$ cat config.mk
export PLATFORM = asap7
export DESIGN_NAME = cpu_test_sequencer
export DESIGN_NICKNAME = d
export VERILOG_FILES = /design/src/rtl/cpu_test_sequencer.sv
export SDC_FILE = /design/constraint.sdc
export NUM_CORES = 1
export LEC_CHECK = 0
export ABC_AREA = 1
export BUFFER_PORTS_ARGS = -buffer_cell BUFx2_ASAP7_75t_R
export CAP_MARGIN = 30
export CELL_PAD_IN_SITES_DETAIL_PLACEMENT = 1
export CELL_PAD_IN_SITES_GLOBAL_PLACEMENT = 2
export CORE_MARGIN = 0.75
export CORE_UTILIZATION = 30
export CORNER = TC
export CTS_CLUSTER_SIZE = 20
export DETAILED_ROUTE_END_ITERATION = 12
export GPL_TIMING_DRIVEN = 1
export HOLD_SLACK_MARGIN = 2.0
export PLACE_DENSITY_LB_ADDON = 0.1
export SYNTH_ARGS = -nofsm -noshare
export SYNTH_HDL_FRONTEND = slang
export SYNTH_SLANG_ARGS = --single-unit
export TNS_END_PERCENT = 10
$ cat constraint.sdc
# times in ps, capacitances in fF
create_clock -name clk -period 410 [get_ports clk]
set_input_delay 61.5 -clock clk [delete_from_list [all_inputs] [get_ports clk]]
set_output_delay 61.5 -clock clk [all_outputs]
set_load 2 [all_outputs]
$ cat src/rtl/cpu_test_sequencer.sv
// ---------------------------------------------------------------------------
// cpu_test_sequencer
//
// Drives a CPU under test through a fixed table of {stimulus, expected}
// vectors. For each vector the CPU is held in reset with the stimulus on
// its input port, released, and then watched until its output port shows
// the expected value (pass) or a cycle budget runs out (fail).
//
// Parameters
//   NUM_TESTS   number of vector-table entries walked per pass
//   RST_CYCLES  cycles cpu_reset is held before each test
//   TIMEOUT     maximum RUN cycles allowed per test
//
// Ports
//   clk          system clock, rising edge
//   reset        asynchronous active-low block reset
//   start        begin a test pass (honoured only in IDLE or DONE)
//   cpu_out      CPU output port under observation
//   cpu_in       stimulus presented to the CPU input port
//   cpu_reset    active-high reset to the CPU
//   busy         high while in RESET, RUN or NEXT
//   done         high in DONE
//   test_idx     index of the current test
//   pass_count   tests whose output matched
//   fail_count   tests that timed out
//   cycle_total  cumulative RESET + RUN cycles (wraps modulo 2^32)
//   last_cycles  RUN cycles of the most recently finished test
// ---------------------------------------------------------------------------
module cpu_test_sequencer #(
    parameter int unsigned NUM_TESTS  = 3,
    parameter int unsigned RST_CYCLES = 2,
    parameter logic [15:0] TIMEOUT    = 16'd4000
) (
    input  logic        clk,
    input  logic        reset,
    input  logic        start,
    input  logic [15:0] cpu_out,
    output logic [15:0] cpu_in,
    output logic        cpu_reset,
    output logic        busy,
    output logic        done,
    output logic [3:0]  test_idx,
    output logic [3:0]  pass_count,
    output logic [3:0]  fail_count,
    output logic [31:0] cycle_total,
    output logic [15:0] last_cycles
);

    typedef enum logic [2:0] {
        ST_IDLE,
        ST_RESET,
        ST_RUN,
        ST_NEXT,
        ST_DONE
    } state_t;

    localparam logic [15:0] RST_LAST = 16'(RST_CYCLES - 1);
    localparam logic [3:0]  IDX_LAST = 4'(NUM_TESTS - 1);

    // Vector table: stimulus half.
    function automatic logic [15:0] stim_of(input logic [3:0] idx);
        case (idx)
            4'd0:    return 16'h13B0;
            4'd1:    return 16'h0906;
            4'd2:    return 16'h754E;
            default: return 16'h0000;
        endcase
    endfunction

    // Vector table: expected-response half.
    function automatic logic [15:0] exp_of(input logic [3:0] idx);
        case (idx)
            4'd0:    return 16'h000B;
            4'd1:    return 16'd13;
            4'd2:    return 16'd17;
            default: return 16'h0000;
        endcase
    endfunction

    state_t      state, state_n;
    logic [15:0] rst_cnt, rst_cnt_n;   // cycles spent in the current RESET
    logic [15:0] run_cnt, run_cnt_n;   // 1-based RUN cycle of the current test
    logic [3:0]  test_idx_n, pass_n, fail_n;
    logic [31:0] total_n;
    logic [15:0] last_n, cpu_in_n;

    // NOTE: every signal written here gets a default first, so no path
    // through the case can leave one unassigned and infer a latch.
    always_comb begin
        state_n    = state;
        rst_cnt_n  = rst_cnt;
        run_cnt_n  = run_cnt;
        test_idx_n = test_idx;
        pass_n     = pass_count;
        fail_n     = fail_count;
        total_n    = cycle_total;
        last_n     = last_cycles;
        cpu_in_n   = cpu_in;

        case (state)
            ST_IDLE, ST_DONE: begin
                if (start) begin
                    state_n    = ST_RESET;
                    rst_cnt_n  = 16'd0;
                    test_idx_n = 4'd0;
                    pass_n     = 4'd0;
                    fail_n     = 4'd0;
                    total_n    = 32'd0;
                    last_n     = 16'd0;
                    cpu_in_n   = stim_of(4'd0);
                end
            end

            ST_RESET: begin
                total_n = cycle_total + 32'd1;
                if (rst_cnt == RST_LAST) begin
                    state_n   = ST_RUN;
                    run_cnt_n = 16'd1;
                end else begin
                    rst_cnt_n = rst_cnt + 16'd1;
                end
            end

            ST_RUN: begin
                total_n = cycle_total + 32'd1;
                // Match is tested first so a match on the final allowed
                // cycle still counts as a pass.
                if (cpu_out == exp_of(test_idx)) begin
                    pass_n  = pass_count + 4'd1;
                    last_n  = run_cnt;
                    state_n = ST_NEXT;
                end else if (run_cnt == TIMEOUT) begin
                    fail_n  = fail_count + 4'd1;
                    last_n  = TIMEOUT;
                    state_n = ST_NEXT;
                end else begin
                    run_cnt_n = run_cnt + 16'd1;
                end
            end

            ST_NEXT: begin
                if (test_idx == IDX_LAST) begin
                    state_n = ST_DONE;
                end else begin
                    state_n    = ST_RESET;
                    test_idx_n = test_idx + 4'd1;
                    rst_cnt_n  = 16'd0;
                    cpu_in_n   = stim_of(test_idx + 4'd1);
                end
            end

            default: state_n = ST_IDLE;
        endcase
    end

    // NOTE: state is updated with non-blocking assignments so every flop
    // samples the pre-edge values, independent of statement order.
    always_ff @(posedge clk or negedge reset) begin
        if (!reset) begin
            state       <= ST_IDLE;
            rst_cnt     <= 16'd0;
            run_cnt     <= 16'd0;
            test_idx    <= 4'd0;
            pass_count  <= 4'd0;
            fail_count  <= 4'd0;
            cycle_total <= 32'd0;
            last_cycles <= 16'd0;
            cpu_in      <= 16'd0;
            cpu_reset   <= 1'b1;
            busy        <= 1'b0;
            done        <= 1'b0;
        end else begin
            state       <= state_n;
            rst_cnt     <= rst_cnt_n;
            run_cnt     <= run_cnt_n;
            test_idx    <= test_idx_n;
            pass_count  <= pass_n;
            fail_count  <= fail_n;
            cycle_total <= total_n;
            last_cycles <= last_n;
            cpu_in      <= cpu_in_n;
            // Status flags are registered from the next state so they line
            // up with the state they describe.
            cpu_reset   <= (state_n != ST_RUN);
            busy        <= (state_n == ST_RESET) || (state_n == ST_RUN) ||
                           (state_n == ST_NEXT);
            done        <= (state_n == ST_DONE);
        end
    end

endmodule

== Word level (Yosys, flattened, before mapping) ==
Cells that the tools add are included.
Storage, ports and cells
  register bits: 114
  latch bits: 0
  memory bits (writable): 0
  bits in read-only memories: 0
  input port bits: 19
  output and inout port bits: 79
  memories: 0
Cells by class
  $add $sub $neg: 6
  multipliers: 0
  divide/modulo/power cells: 0
  order comparisons: 0
  eq/ne operators: 25
  shift operators: 0
  multiplexer cells: 33
  bitwise gates (word level): 0
  reductions and logical operators: 19
Operator list (number)
  16-bit 2-to-1 mux: 11
  16-bit one-hot mux with 2 select lines: 3
  32-bit one-hot mux with 2 select lines: 1
  16-bit one-hot mux with 3 select lines: 1
  15-bit one-hot mux with 3 select lines: 1
  16-bit by 1-bit adder with 16-bit output, second input constant: 2
  32-bit by 1-bit adder with 32-bit output, second input constant: 1
  32-bit 2-to-1 mux: 1
  4-bit one-hot mux with 2 select lines: 3
  4-bit 2-to-1 mux: 5
  16-bit by 1-bit equality test with 1-bit output, second input constant: 1
  16-bit by 12-bit equality test with 1-bit output, second input constant: 1
  16-bit equality test: 1
  2-bit inequality test, second input constant: 8
  3-bit 2-to-1 mux: 5
  5-bit one-hot mux with 3 select lines: 1
  4-bit by 1-bit adder with 4-bit output, second input constant: 3
  3-bit by 2-bit equality test with 1-bit output, second input constant: 4
  3-bit one-hot mux with 4 select lines: 1
  4-bit AND reduction: 3
  3-bit AND reduction: 3
  4-bit by 1-bit equality test with 1-bit output, second input constant: 2
  4-bit by 2-bit equality test with 1-bit output, second input constant: 2
  4-bit logical NOT: 2
  10 further kinds: 17

== Logic depth before layout (Yosys ltp) ==
Gate-level depths: netlist of run 1.
  depth after elaboration: 9
  gate-level depth with buffers: 12
  mapped depth without buffers: 10

== Least setup slack after synthesis of run 1 ==
OpenSTA, ideal clock, no wires.
  kind: register -> register
  from: register test_idx[3]
  to: register run_cnt[7]
  setup time: 28.5 ps
  arrival time: 308.2 ps
  path slack: 73.3 ps
  stages on the path, launching flop included: 12
  buffers on the path: 1
  clock period less this slack: 336.7 ps
  cells stage by stage: DFFASRHQNx1 NAND2x2 INVx4 NAND2x2 AND2x4 NOR2x2 NAND2x2 NOR2x2 OAI21x1 BUFx12f OAI21x1 OAI21x1
Between the ends
  cells in the longest elaborated chain, start to end: 6
  elaborated cells between the ends (all ways): 8
  those cells by class: 4 x eq/ne; 2 x mux; 2 x reduce/logical
Ends and longest elaborated chain
  from (decl): line 42  | output logic [3:0] test_idx,
  from (signal assigned): line 176  | test_idx <= test_idx_n;
  4-bit by 2-bit equality test with 1-bit output (tied with other cells): line 72  | case (idx)
  5-bit one-hot mux with 3 select lines *: line 72
  16-bit 2-to-1 mux *: line 100  | case (state)
  16-bit equality test *: line 128  | if (cpu_out == exp_of(test_idx)) begin
  2-bit inequality test (no source line) *
  4-bit AND reduction (no source line) *
  to (signal assigned): line 175  | run_cnt <= run_cnt_n;
  to (decl): line 82  | logic [15:0] run_cnt, run_cnt_n;
Every way passes the cells marked *; elsewhere a longest branch is shown, timed or not. The select of a mux whose other input is x is not followed.
A chain may end at the register's enable or synchronous reset.

== Worst setup path in the final report of run 1 ==
  from: register test_idx[3]
  to: register run_cnt[3]
The elaborated chain is that of the path after synthesis.

==> results of run 1 <==
cell usage in the layout, fill, tap and decap left out, types with 5 or more instances in the layout:
| cell type | n |
|---|---|
| AND2x2 | 29 |
| AND3x1 | 47 |
| AND4x1 | 13 |
| AO21x1 | 16 |
| AO32x1 | 6 |
| AOI21x1 | 28 |
| BUFx2 | 97 |
| BUFx3 | 14 |
| BUFx4 | 9 |
| DFFASRHQNx1 | 103 |
| INVx1 | 136 |
| NAND2x1 | 78 |
| NAND2x2 | 8 |
| NAND3x1 | 12 |
| NOR2x1 | 84 |
| NOR2x2 | 6 |
| NOR3x1 | 14 |
| OA21x2 | 19 |
| OAI21x1 | 68 |
| OAI22x1 | 16 |
| OR3x1 | 15 |
| TIEHIx1 | 103 |
| XOR2x2 | 5 |
cell families after synthesis:
logic type | Yosys count | synth area share, %
AOI/OAI and AO/OA | 160 | 18.8
xor gates and xnor gates | 7 | 1.13
buffers and inverters | 171 | 9.20
DFF | 103 | 39.4
other | 2 | 0.0882
and+or+nand+nor | 316 | 31.4
path summary, 6_finish.rpt:
kind	depth (start not counted)	startpoint	endpoint	slack, ps
worst max-delay path	9	test_idx[3]	run_cnt[3]	50
worst min-delay path	2	reset	cycle_total[20]	6
worst max register to register	9	test_idx[3]	run_cnt[3]	50
worst min register to register	1	pass_count[3]	pass_count[3]	55
max in group asynchronous	3	reset	pass_count[3]	297
min in group clk	3	start	done	19
sequential cells by signal, summed over array words and instances, names as in the netlist:
signal       flops
test_idx         4
busy             1
cpu_reset        1
rst_cnt         16
done             1
cycle_total     32
pass_count       4
run_cnt         16
state            2
cpu_in           6
fail_count       4
last_cycles     16
worst reg2reg max path, delay by kind of cell, from the launching register on:
| kind | cells | stage delay (ps) |
|---|---|---|
| compound gates | 2 | 60 |
| flops | 1 | 80 |
| simple gates | 7 | 201 |
area by class of cell:
cell class / count / share of cell area, %
Clock inverter: 2 / 0.140
Multi-Input combinational cell: 483 / 44.4
Tap cell: 134 / 3.40
Clock buffer: 13 / 1.28
Timing Repair Buffer: 110 / 7.23
Tie cell: 105 / 4.00
Inverter: 142 / 5.56
Sequential cell: 103 / 34.0
where the power goes:
group / internal, mW / leakage (nW) / switching, mW / total (mW)
Clock: 0.0672 / 2.00 / 0.102 / 0.169
Combinational: 0.00449 / 76.4 / 0.0176 / 0.0222
Sequential: 0.194 / 17.1 / 0 / 0.194
Total: 0.265 / 95.5 / 0.120 / 0.385
layer usage:
| layer | GRT usage [%] | up-vias | routed length [um] |
|---|---|---|---|
| M1 | - | 2713 | - |
| M2 | 16.6 | 4002 | 969 |
| M3 | 15.2 | 184 | 1150 |
| M4 | 2.11 | 84 | 86 |
| M5 | 1.69 | 0 | 72 |
| M6 | 0 | 0 | 0 |
| M7 | 0 | - | 0 |
==> out/results.ini, run 1 <==
[floorplan]
num_io_pins = 98
initial_utilization_pct = 30.2
die_h_um = 19.7
die-area_sq_um = 387
die-width_um = 19.7
core_area_sq_um = 328
fp-row-count = 67

[setup_path]
critical_path.max_fanout = 17
cpPeakStageDelay_ps = 80
crit_required_ps = 461
startpoint_type = flop
crit_path_cell_trace = NAND2x2 > NOR2x2 > NOR2x2 > NOR2x1 > NAND2x2 > NOR3x2 > AOI21x1 > NAND2x2 > OAI21x1
crit_top_cell = NAND2x2
worstPathArrival_ps = 411
crit_family = simple AND/OR/NAND/NOR gates
crit_slowest_cell = DFFASRHQNx1
crit_path_end_kind = flop
worst-setup-path-type = reg -> reg
path_buf_inv = 0

[cts]
cts_buffers = 9
ctsHoldBuffers = 1
root_buffer = BUFx4
clkTransAtPathRegs_ps = 31
cts_setup_buffers = 0
clk_latency_ps = 71
cts.path.max_buffers = 2
htree_num_levels = 3
cts_resized = 0
clock-sinks = 103
cts_tree = done

[placed_design]
dpl_cell_area_sq_um = 113
placed_cells = 1076
port_buffers = 95
dp_hpwl_mm = 1.75
dp_slack_ps = 54.6
gp_congestion = 0.537

[drt]
vias_per_cell = 6.39
ant_nets = 0
via_count = 6983
dr.pass1.iters = 3
routed_wl_mm = 2.28
drtIter0Drc = 127
drc_errors = 0
wl_per_cell_um = 2.09

[layout]
multi_input_comb_area_sq_um = 50.9
nets = 973
drive_gt1_share_pct = 21.7
postLayoutCoreUtil_pct = 35.0
area_growth_syn_to_layout_pct = 15.7
instances_no_fill = 1092
antenna_cells = 0
fillerInstances = 1974
final_area_sq_um = 115
register_area_sq_um = 39.0

[synth]
synthTopCellsByArea = DFFASRHQNx1 39%, OAI21x1 8.0%, NOR2x1 7.4%
syn_avg_cell_area_sq_um = 0.131
yosysSeqAreaShare_pct = 39.4
synthesis.area_sq_um = 99.2
yosys.cell_count.top_type = INVx1
yosysTopAreaCell = DFFASRHQNx1
synth_common_cells = 136 x INVx1, 103 x DFFASRHQNx1, 84 x NOR2x1, 78 x NAND2x1, 68 x OAI21x1
ys_types = 40
ys_ff_latch = 103
synth_cells = 759
ys_warn_count = 1
yosysTopAreaCellShare_pct = 39.4
synthFlopType = DFFASRHQNx1
async_flop_share_pct = 100

[sta]
finalHoldWorstSlack_ps = 6.44
relSlewSlack_pct = 54.2
hold_viol_final = 0
rsz0062_at_grt = false
drv_slew = 0
period_minus_slack_ps = 360
timing.final.crit_share_pct = 87.8
clock-skew-final_ps = 6.02
tns_ps = 0
setup_ws_ps = 49.9
worstMarginPinSlew_ps = 146
fmax_mhz = 2780
setup_viol_count_final = 0

[run]
drv_cap = 0

[global_route]
grt_usage_pct = 7.32
first_global_vias = 6744
grt-ovfl-total = 0
grt_pass1_wl_mm = 3.57
grt_max_degree = 60

[power]
ir_worst_vdd_uv = 1310
totalPowerFinal_mw = 0.385
powerDensity_nw_per_um2 = 3350
power_leakage_nw = 95.5

[min_path]
hold_path_class = in -> async

[status]
status = finished clean

No activity file was read; power rests on OpenSTA's default activity.
==> run 2, diff against run 1 <==
--- a/config.mk
+++ b/config.mk
@@ -16,7 +16,7 @@
 export CTS_CLUSTER_SIZE = 20
 export DETAILED_ROUTE_END_ITERATION = 12
 export GPL_TIMING_DRIVEN = 1
-export HOLD_SLACK_MARGIN = 2.0
+export HOLD_SLACK_MARGIN = 8.0
 export PLACE_DENSITY_LB_ADDON = 0.1
 export SYNTH_ARGS = -nofsm -noshare
 export SYNTH_HDL_FRONTEND = slang
==> run 2 against run 1 <==
Power is 0.13% higher. First-iteration DRC count is 0.79% higher. Routed wire length stayed put. Maximum frequency is 0.25% higher. Worst setup slack better by 0.89 ps. Sequential share of layout area hardly changed. Combinational power hardly changed. Core utilization hardly changed. Global-route usage hardly changed. Final area is 0.13% higher. Worst hold slack better by 12 ps. Flip-flop and latch count stayed put. Critical path type unchanged. Critical endpoint unchanged. Largest cell class unchanged. Highest routed layer unchanged.
==> out/results.ini, run 2 (synthesis results as in run 1) <==
[status]
status = finished clean

[setup_path]
startpoint_type = flop
worst-setup-path-type = reg -> reg
worstPathArrival_ps = 410  ; about the same
crit_path_end_kind = flop
critical_path.max_fanout = 17  ; unchanged
crit_required_ps = 461  ; about the same

[sta]
finalHoldWorstSlack_ps = 18.6  ; +12.2 ps
relSlewSlack_pct = 55.3  ; +1.0 points
tns_ps = 0  ; unchanged
drv_slew = 0  ; unchanged
setup_viol_count_final = 0  ; unchanged
timing.final.crit_share_pct = 87.6  ; -0.22 points
hold_viol_final = 0  ; unchanged
fmax_mhz = 2780  ; +0.25%
worstMarginPinSlew_ps = 143  ; -3.35 ps
period_minus_slack_ps = 359  ; -0.893 ps
rsz0062_at_grt = false
clock-skew-final_ps = 6.11  ; +0.0956 ps

[power]
p_sw_mw = 0.120  ; +0.22%
clockPowerShare_pct = 44.0  ; about the same
p_sw_share_pct = 31.1  ; about the same
p_seq_share_pct = 50.2  ; about the same
internal_power_mw = 0.265  ; about the same
power_leakage_nw = 95.6  ; +0.14%
powerDensity_nw_per_um2 = 3360  ; about the same
totalPowerFinal_mw = 0.386  ; +0.13%
comb_power_share_pct = 5.8  ; about the same
ir_worst_vdd_uv = 1310  ; about the same

[global_route]
grt_max_degree = 60  ; unchanged
grt_pass1_wl_mm = 3.57  ; +0.20%
grt-ovfl-total = 0  ; unchanged
first_global_vias = 6758  ; +0.21%
grt_usage_pct = 7.34  ; +0.014 points

[cts]
clkTransAtPathRegs_ps = 32  ; about the same
cts_tree = done
root_buffer = BUFx4
clock-sinks = 103  ; unchanged
cts_buffers = 9  ; unchanged
cts.path.max_buffers = 2  ; unchanged
htree_num_levels = 3  ; unchanged
clk_latency_ps = 71  ; about the same
cts_resized = 0  ; unchanged

[floorplan]
die_h_um = 19.7  ; unchanged
die-width_um = 19.7  ; unchanged
num_io_pins = 98  ; unchanged
die-area_sq_um = 387  ; unchanged
initial_utilization_pct = 30.2  ; unchanged
core_area_sq_um = 328  ; unchanged
fp-row-count = 67  ; unchanged

[drt]
dr_wl_m3_mm = 1.15  ; -0.35%
wl_per_cell_um = 2.08  ; -0.18%
top_layer = M5
routed_wl_mm = 2.28  ; unchanged
via_count = 6991  ; +0.11%
ant_nets = 0  ; unchanged
wl_m2_um = 974  ; +0.52%
dr.pass1.iters = 3  ; unchanged
vias_per_cell = 6.39  ; about the same
drc_errors = 0  ; unchanged
drtIter0Drc = 128  ; +0.79%
dr_wl_m4_um = 84  ; -2.3%

[layout]
area_growth_syn_to_layout_pct = 15.9
nets = 975  ; +0.21%
drive_gt1_share_pct = 21.9  ; +0.16 points
antenna_cells = 0  ; unchanged
top_register = cycle_total
instances_no_fill = 1094  ; +0.18%
largest_register_ffs = 32  ; unchanged
postLayoutCoreUtil_pct = 35.0  ; +0.044 points
final_common_cell = INVx1
final_cell_mix = 136 x INVx1, 103 x DFFASRHQNx1, 103 x TIEHIx1

[min_path]
hold_path_class = in -> reg

[placed_design]
placed_cells = 1076  ; unchanged
port_buffers = 95  ; unchanged
dp_hpwl_mm = 1.75  ; unchanged
gp_congestion = 0.537  ; unchanged

[run]
drv_cap = 0  ; unchanged

## run 2: critical path, cell delays in order (launching register included)
cell	delay [ps]
DFFASRHQNx1	80
NAND2x2	46
NOR2x2	36
NOR2x2	15
NOR2x1	16
NAND2x2	17
NOR3x2	22
AOI21x1	27
NAND2x2	46
OAI21x1	26
## run 2: stage by stage
stage	cell area, sq um	worst slack, ps
2_1_floorplan	104	73.3
4_1_cts	115	50.5
5_1_grt	115	33.4
3_5_place_dp	113	54.6
6_report	115	50.8
3_3_place_gp	113	58.8
## run 2: layout make-up
cell class	instances	area, sq um
Clock buffer	13	1.47
Timing Repair Buffer	112	8.44
Clock inverter	2	0.160
Fill cell	1975	213
Tap cell	134	3.91
Multi-Input combinational cell	483	50.9
Tie cell	105	4.59
Inverter	142	6.39
Sequential cell	103	39.0
## run 2: path summary, 6_finish.rpt
path	start	to	slack, ps	cells after the start
worst max register to register	test_idx[3]	run_cnt[3]	51	9
worst min register to register	pass_count[3]	pass_count[3]	55	1
max in group asynchronous	reset	pass_count[3]	289	4
worst min-delay path	start	done	19	3
worst max-delay path	test_idx[3]	run_cnt[3]	51	9
min in group asynchronous	reset	cycle_total[8]	24	3
## run 2: layer usage
| layer | GRT usage, % | vias up |
|---|---|---|
| M1 | - | 2717 |
| M2 | 16.6 | 3996 |
| M3 | 15.3 | 192 |
| M4 | 2.10 | 86 |
| M5 | 1.69 | 0 |
| M6 | 0 | 0 |
| M7 | 0 | - |
## run 2: power groups by stage
stage,registers [mW],logic [mW],clock network [mW]
after CTS,0.194,0.0226,0.176
final,0.194,0.0225,0.169
after global routing,0.193,0.0246,0.185
after floorplan,0.201,0.0112,0
after detailed placement,0.201,0.0220,0
after global placement,0.201,0.0221,0
## run 2: repair_timing
| item | in CTS | in global routing |
|---|---|---|
| hold endpoints to repair | 21 | 0 |
| setup buffers | 0 | 0 |
| hold buffers | 3 | 0 |
==> run 3, diff against run 2 <==
==> constraint.sdc (replaced) <==
# times in ps, capacitances in fF
create_clock -name clk -period 410 [get_ports clk]
set_input_delay 82 -clock clk [delete_from_list [all_inputs] [get_ports clk]]
set_output_delay 82 -clock clk [all_outputs]
set_load 2 [all_outputs]
==> run 3 against run 2 <==
Sequential share of layout area hardly changed. Non-clock buffer count fell by 1. Flip-flop and latch count is the same. Power is 4.3% lower. Clock power down 9%. Via count fell by 0.44%. Clock skew shrank 0.47 ps. Largest power group unchanged. Highest routed layer unchanged. Worst hold slack gained 4.5 ps. Count of clock-buffer cells in the layout fell by 3. Routed wire length shrank 1.2%. Worst setup slack got worse by 4.8 ps.
==> out/results.ini, run 3 (synthesis results as in run 1) <==
[global_route]
grt_usage_pct = 7.28  ; -0.052 points
first_global_vias = 6833  ; +1.1%
grt_pass1_wl_mm = 3.57  ; -0.22%
grt_max_degree = 41  ; -32%
grt-ovfl-total = 0  ; unchanged

[sta]
rsz0062_at_grt = false
setup_viol_count_final = 0  ; unchanged
clock-skew-final_ps = 5.65  ; -0.466 ps
timing.final.crit_share_pct = 88.8  ; +1.2 points
hold_viol_final = 0  ; unchanged
worstMarginPinSlew_ps = 144  ; +0.678 ps
tns_ps = 0  ; unchanged
fmax_mhz = 2750  ; -1.3%
period_minus_slack_ps = 364  ; +4.76 ps
relSlewSlack_pct = 55.1  ; -0.21 points
drv_slew = 0  ; unchanged

[floorplan]
num_io_pins = 98  ; unchanged
core_area_sq_um = 328  ; unchanged
die_h_um = 19.7  ; unchanged
die-area_sq_um = 387  ; unchanged
initial_utilization_pct = 30.2  ; unchanged
die-width_um = 19.7  ; unchanged
fp-row-count = 67  ; unchanged

[layout]
top_register = cycle_total
antenna_cells = 0  ; unchanged
drive_gt1_share_pct = 21.8  ; -0.081 points
postLayoutCoreUtil_pct = 35.0  ; about the same
largest_register_ffs = 32  ; unchanged
area_growth_syn_to_layout_pct = 15.9  ; about the same
fillerInstances = 2018  ; +2.2%
nets = 974  ; -0.10%
final_cell_mix = 136 x INVx1, 103 x DFFASRHQNx1, 103 x TIEHIx1
final_common_cell = INVx1

[power]
powerDensity_nw_per_um2 = 3210  ; -4.3%
ir_worst_vdd_uv = 1650  ; +26%
power_leakage_nw = 95.6  ; about the same

[cts]
clk_latency_ps = 70  ; about the same
htree_num_levels = 3  ; unchanged
cts.path.max_buffers = 2  ; unchanged
cts_setup_buffers = 0  ; unchanged
cts_resized = 0  ; unchanged
cts_buffers = 9  ; unchanged
ctsHoldBuffers = 0  ; -3
clock-sinks = 103  ; unchanged
cts_tree = done
clkTransAtPathRegs_ps = 32  ; about the same
root_buffer = BUFx4

[placed_design]
port_buffers = 95  ; unchanged
gp_congestion = 0.543  ; +1.2%
dp_hpwl_mm = 1.75  ; about the same

[setup_path]
timing.rr.start = test_idx[3]
worstPathArrival_ps = 413  ; +2 ps
worstRegToRegCells = 11  ; +2
critPathLaunch = test_idx[3]
crit_path_end_kind = flop
startpoint_type = flop
worst-setup-path-type = reg -> reg
r2r-end = run_cnt[7]
critical_path.max_fanout = 16  ; -1
crit_required_ps = 459  ; -2 ps
ff2ff_setup_slack_ps = 46  ; -5 ps

[drt]
vias_per_cell = 6.37  ; -0.35%
via_count = 6960  ; -0.44%
drc_errors = 0  ; unchanged
drtIter0Drc = 139  ; +8.6%
wl_per_cell_um = 2.06  ; -1.1%
dr.pass1.iters = 4  ; +1
ant_nets = 0  ; unchanged
routed_wl_mm = 2.25  ; -1.2%

[status]
status = finished clean

[run]
drv_cap = 0  ; unchanged

[min_path]
hold_path_class = in -> async

-- run 3: cell types whose count changed in the layout (fill, tap and decap cells not counted), sizes merged --
cell and change:
BUF -4, CKINVDC +1, INV +2
-- run 3: final cells by class --
type,count,area [sq um],area share (%)
multi-input combinational,483,50.9,44.3
sequential,103,39.0,34.0
timing repair buffer,111,8.51,7.41
inverter,142,6.39,5.55
tie,105,4.59,3.99
tap,134,3.91,3.40
clock buffer,10,0.991,0.862
clock inverter,5,0.612,0.533
-- run 3: stage by stage --
stage	cells	cell area, sq um	setup WS [ps]	power, mW	hold slack [ps]
floorplan	862	104	73.3	0.212	53.9
global placement	1078	113	56.0	0.223	55.3
detailed placement	1078	113	49.8	0.223	55.6
CTS	1093	115	44.3	0.376	24.0
global route	1093	115	29.5	0.386	18.6
finish	1093	115	46.0	0.369	23.1
-- run 3: critical path: stages (launching register included) --
cell         delay, ps
DFFASRHQNx1         80
NAND2x2             46
INVx4               19
NAND2x2             17
AND2x4              23
NOR2x2              14
NAND2x2             33
NOR2x2              17
OAI21x1              9
BUFx3               40
OAI21x1             20
OAI21x1             10
-- run 3: metal layers --
metal  up-vias  track usage, %  routed length (um)
M6           0               0                   0
M4          91            1.98                  96
M7           -               0                   0
M1        2715               -                   -
M2        3931            16.4                 942
M3         223            15.4                1140
M5           0            1.55                  73
-- run 3: worst max-delay path by stage --
stage / to
2_1_floorplan: run_cnt[7]
3_3_place_gp: last_cycles[11]
3_5_place_dp: last_cycles[11]
4_1_cts: last_cycles[11]
5_1_grt: run_cnt[7]
6_report: run_cnt[7]
-- run 3: report_power, final --
part / switching [mW] / internal (mW) / leakage (nW)
Combinational: 0.0173 / 0.00473 / 77.0
Clock: 0.105 / 0.0482 / 1.59
Sequential: 0 / 0.194 / 17.1
Total: 0.122 / 0.246 / 95.6
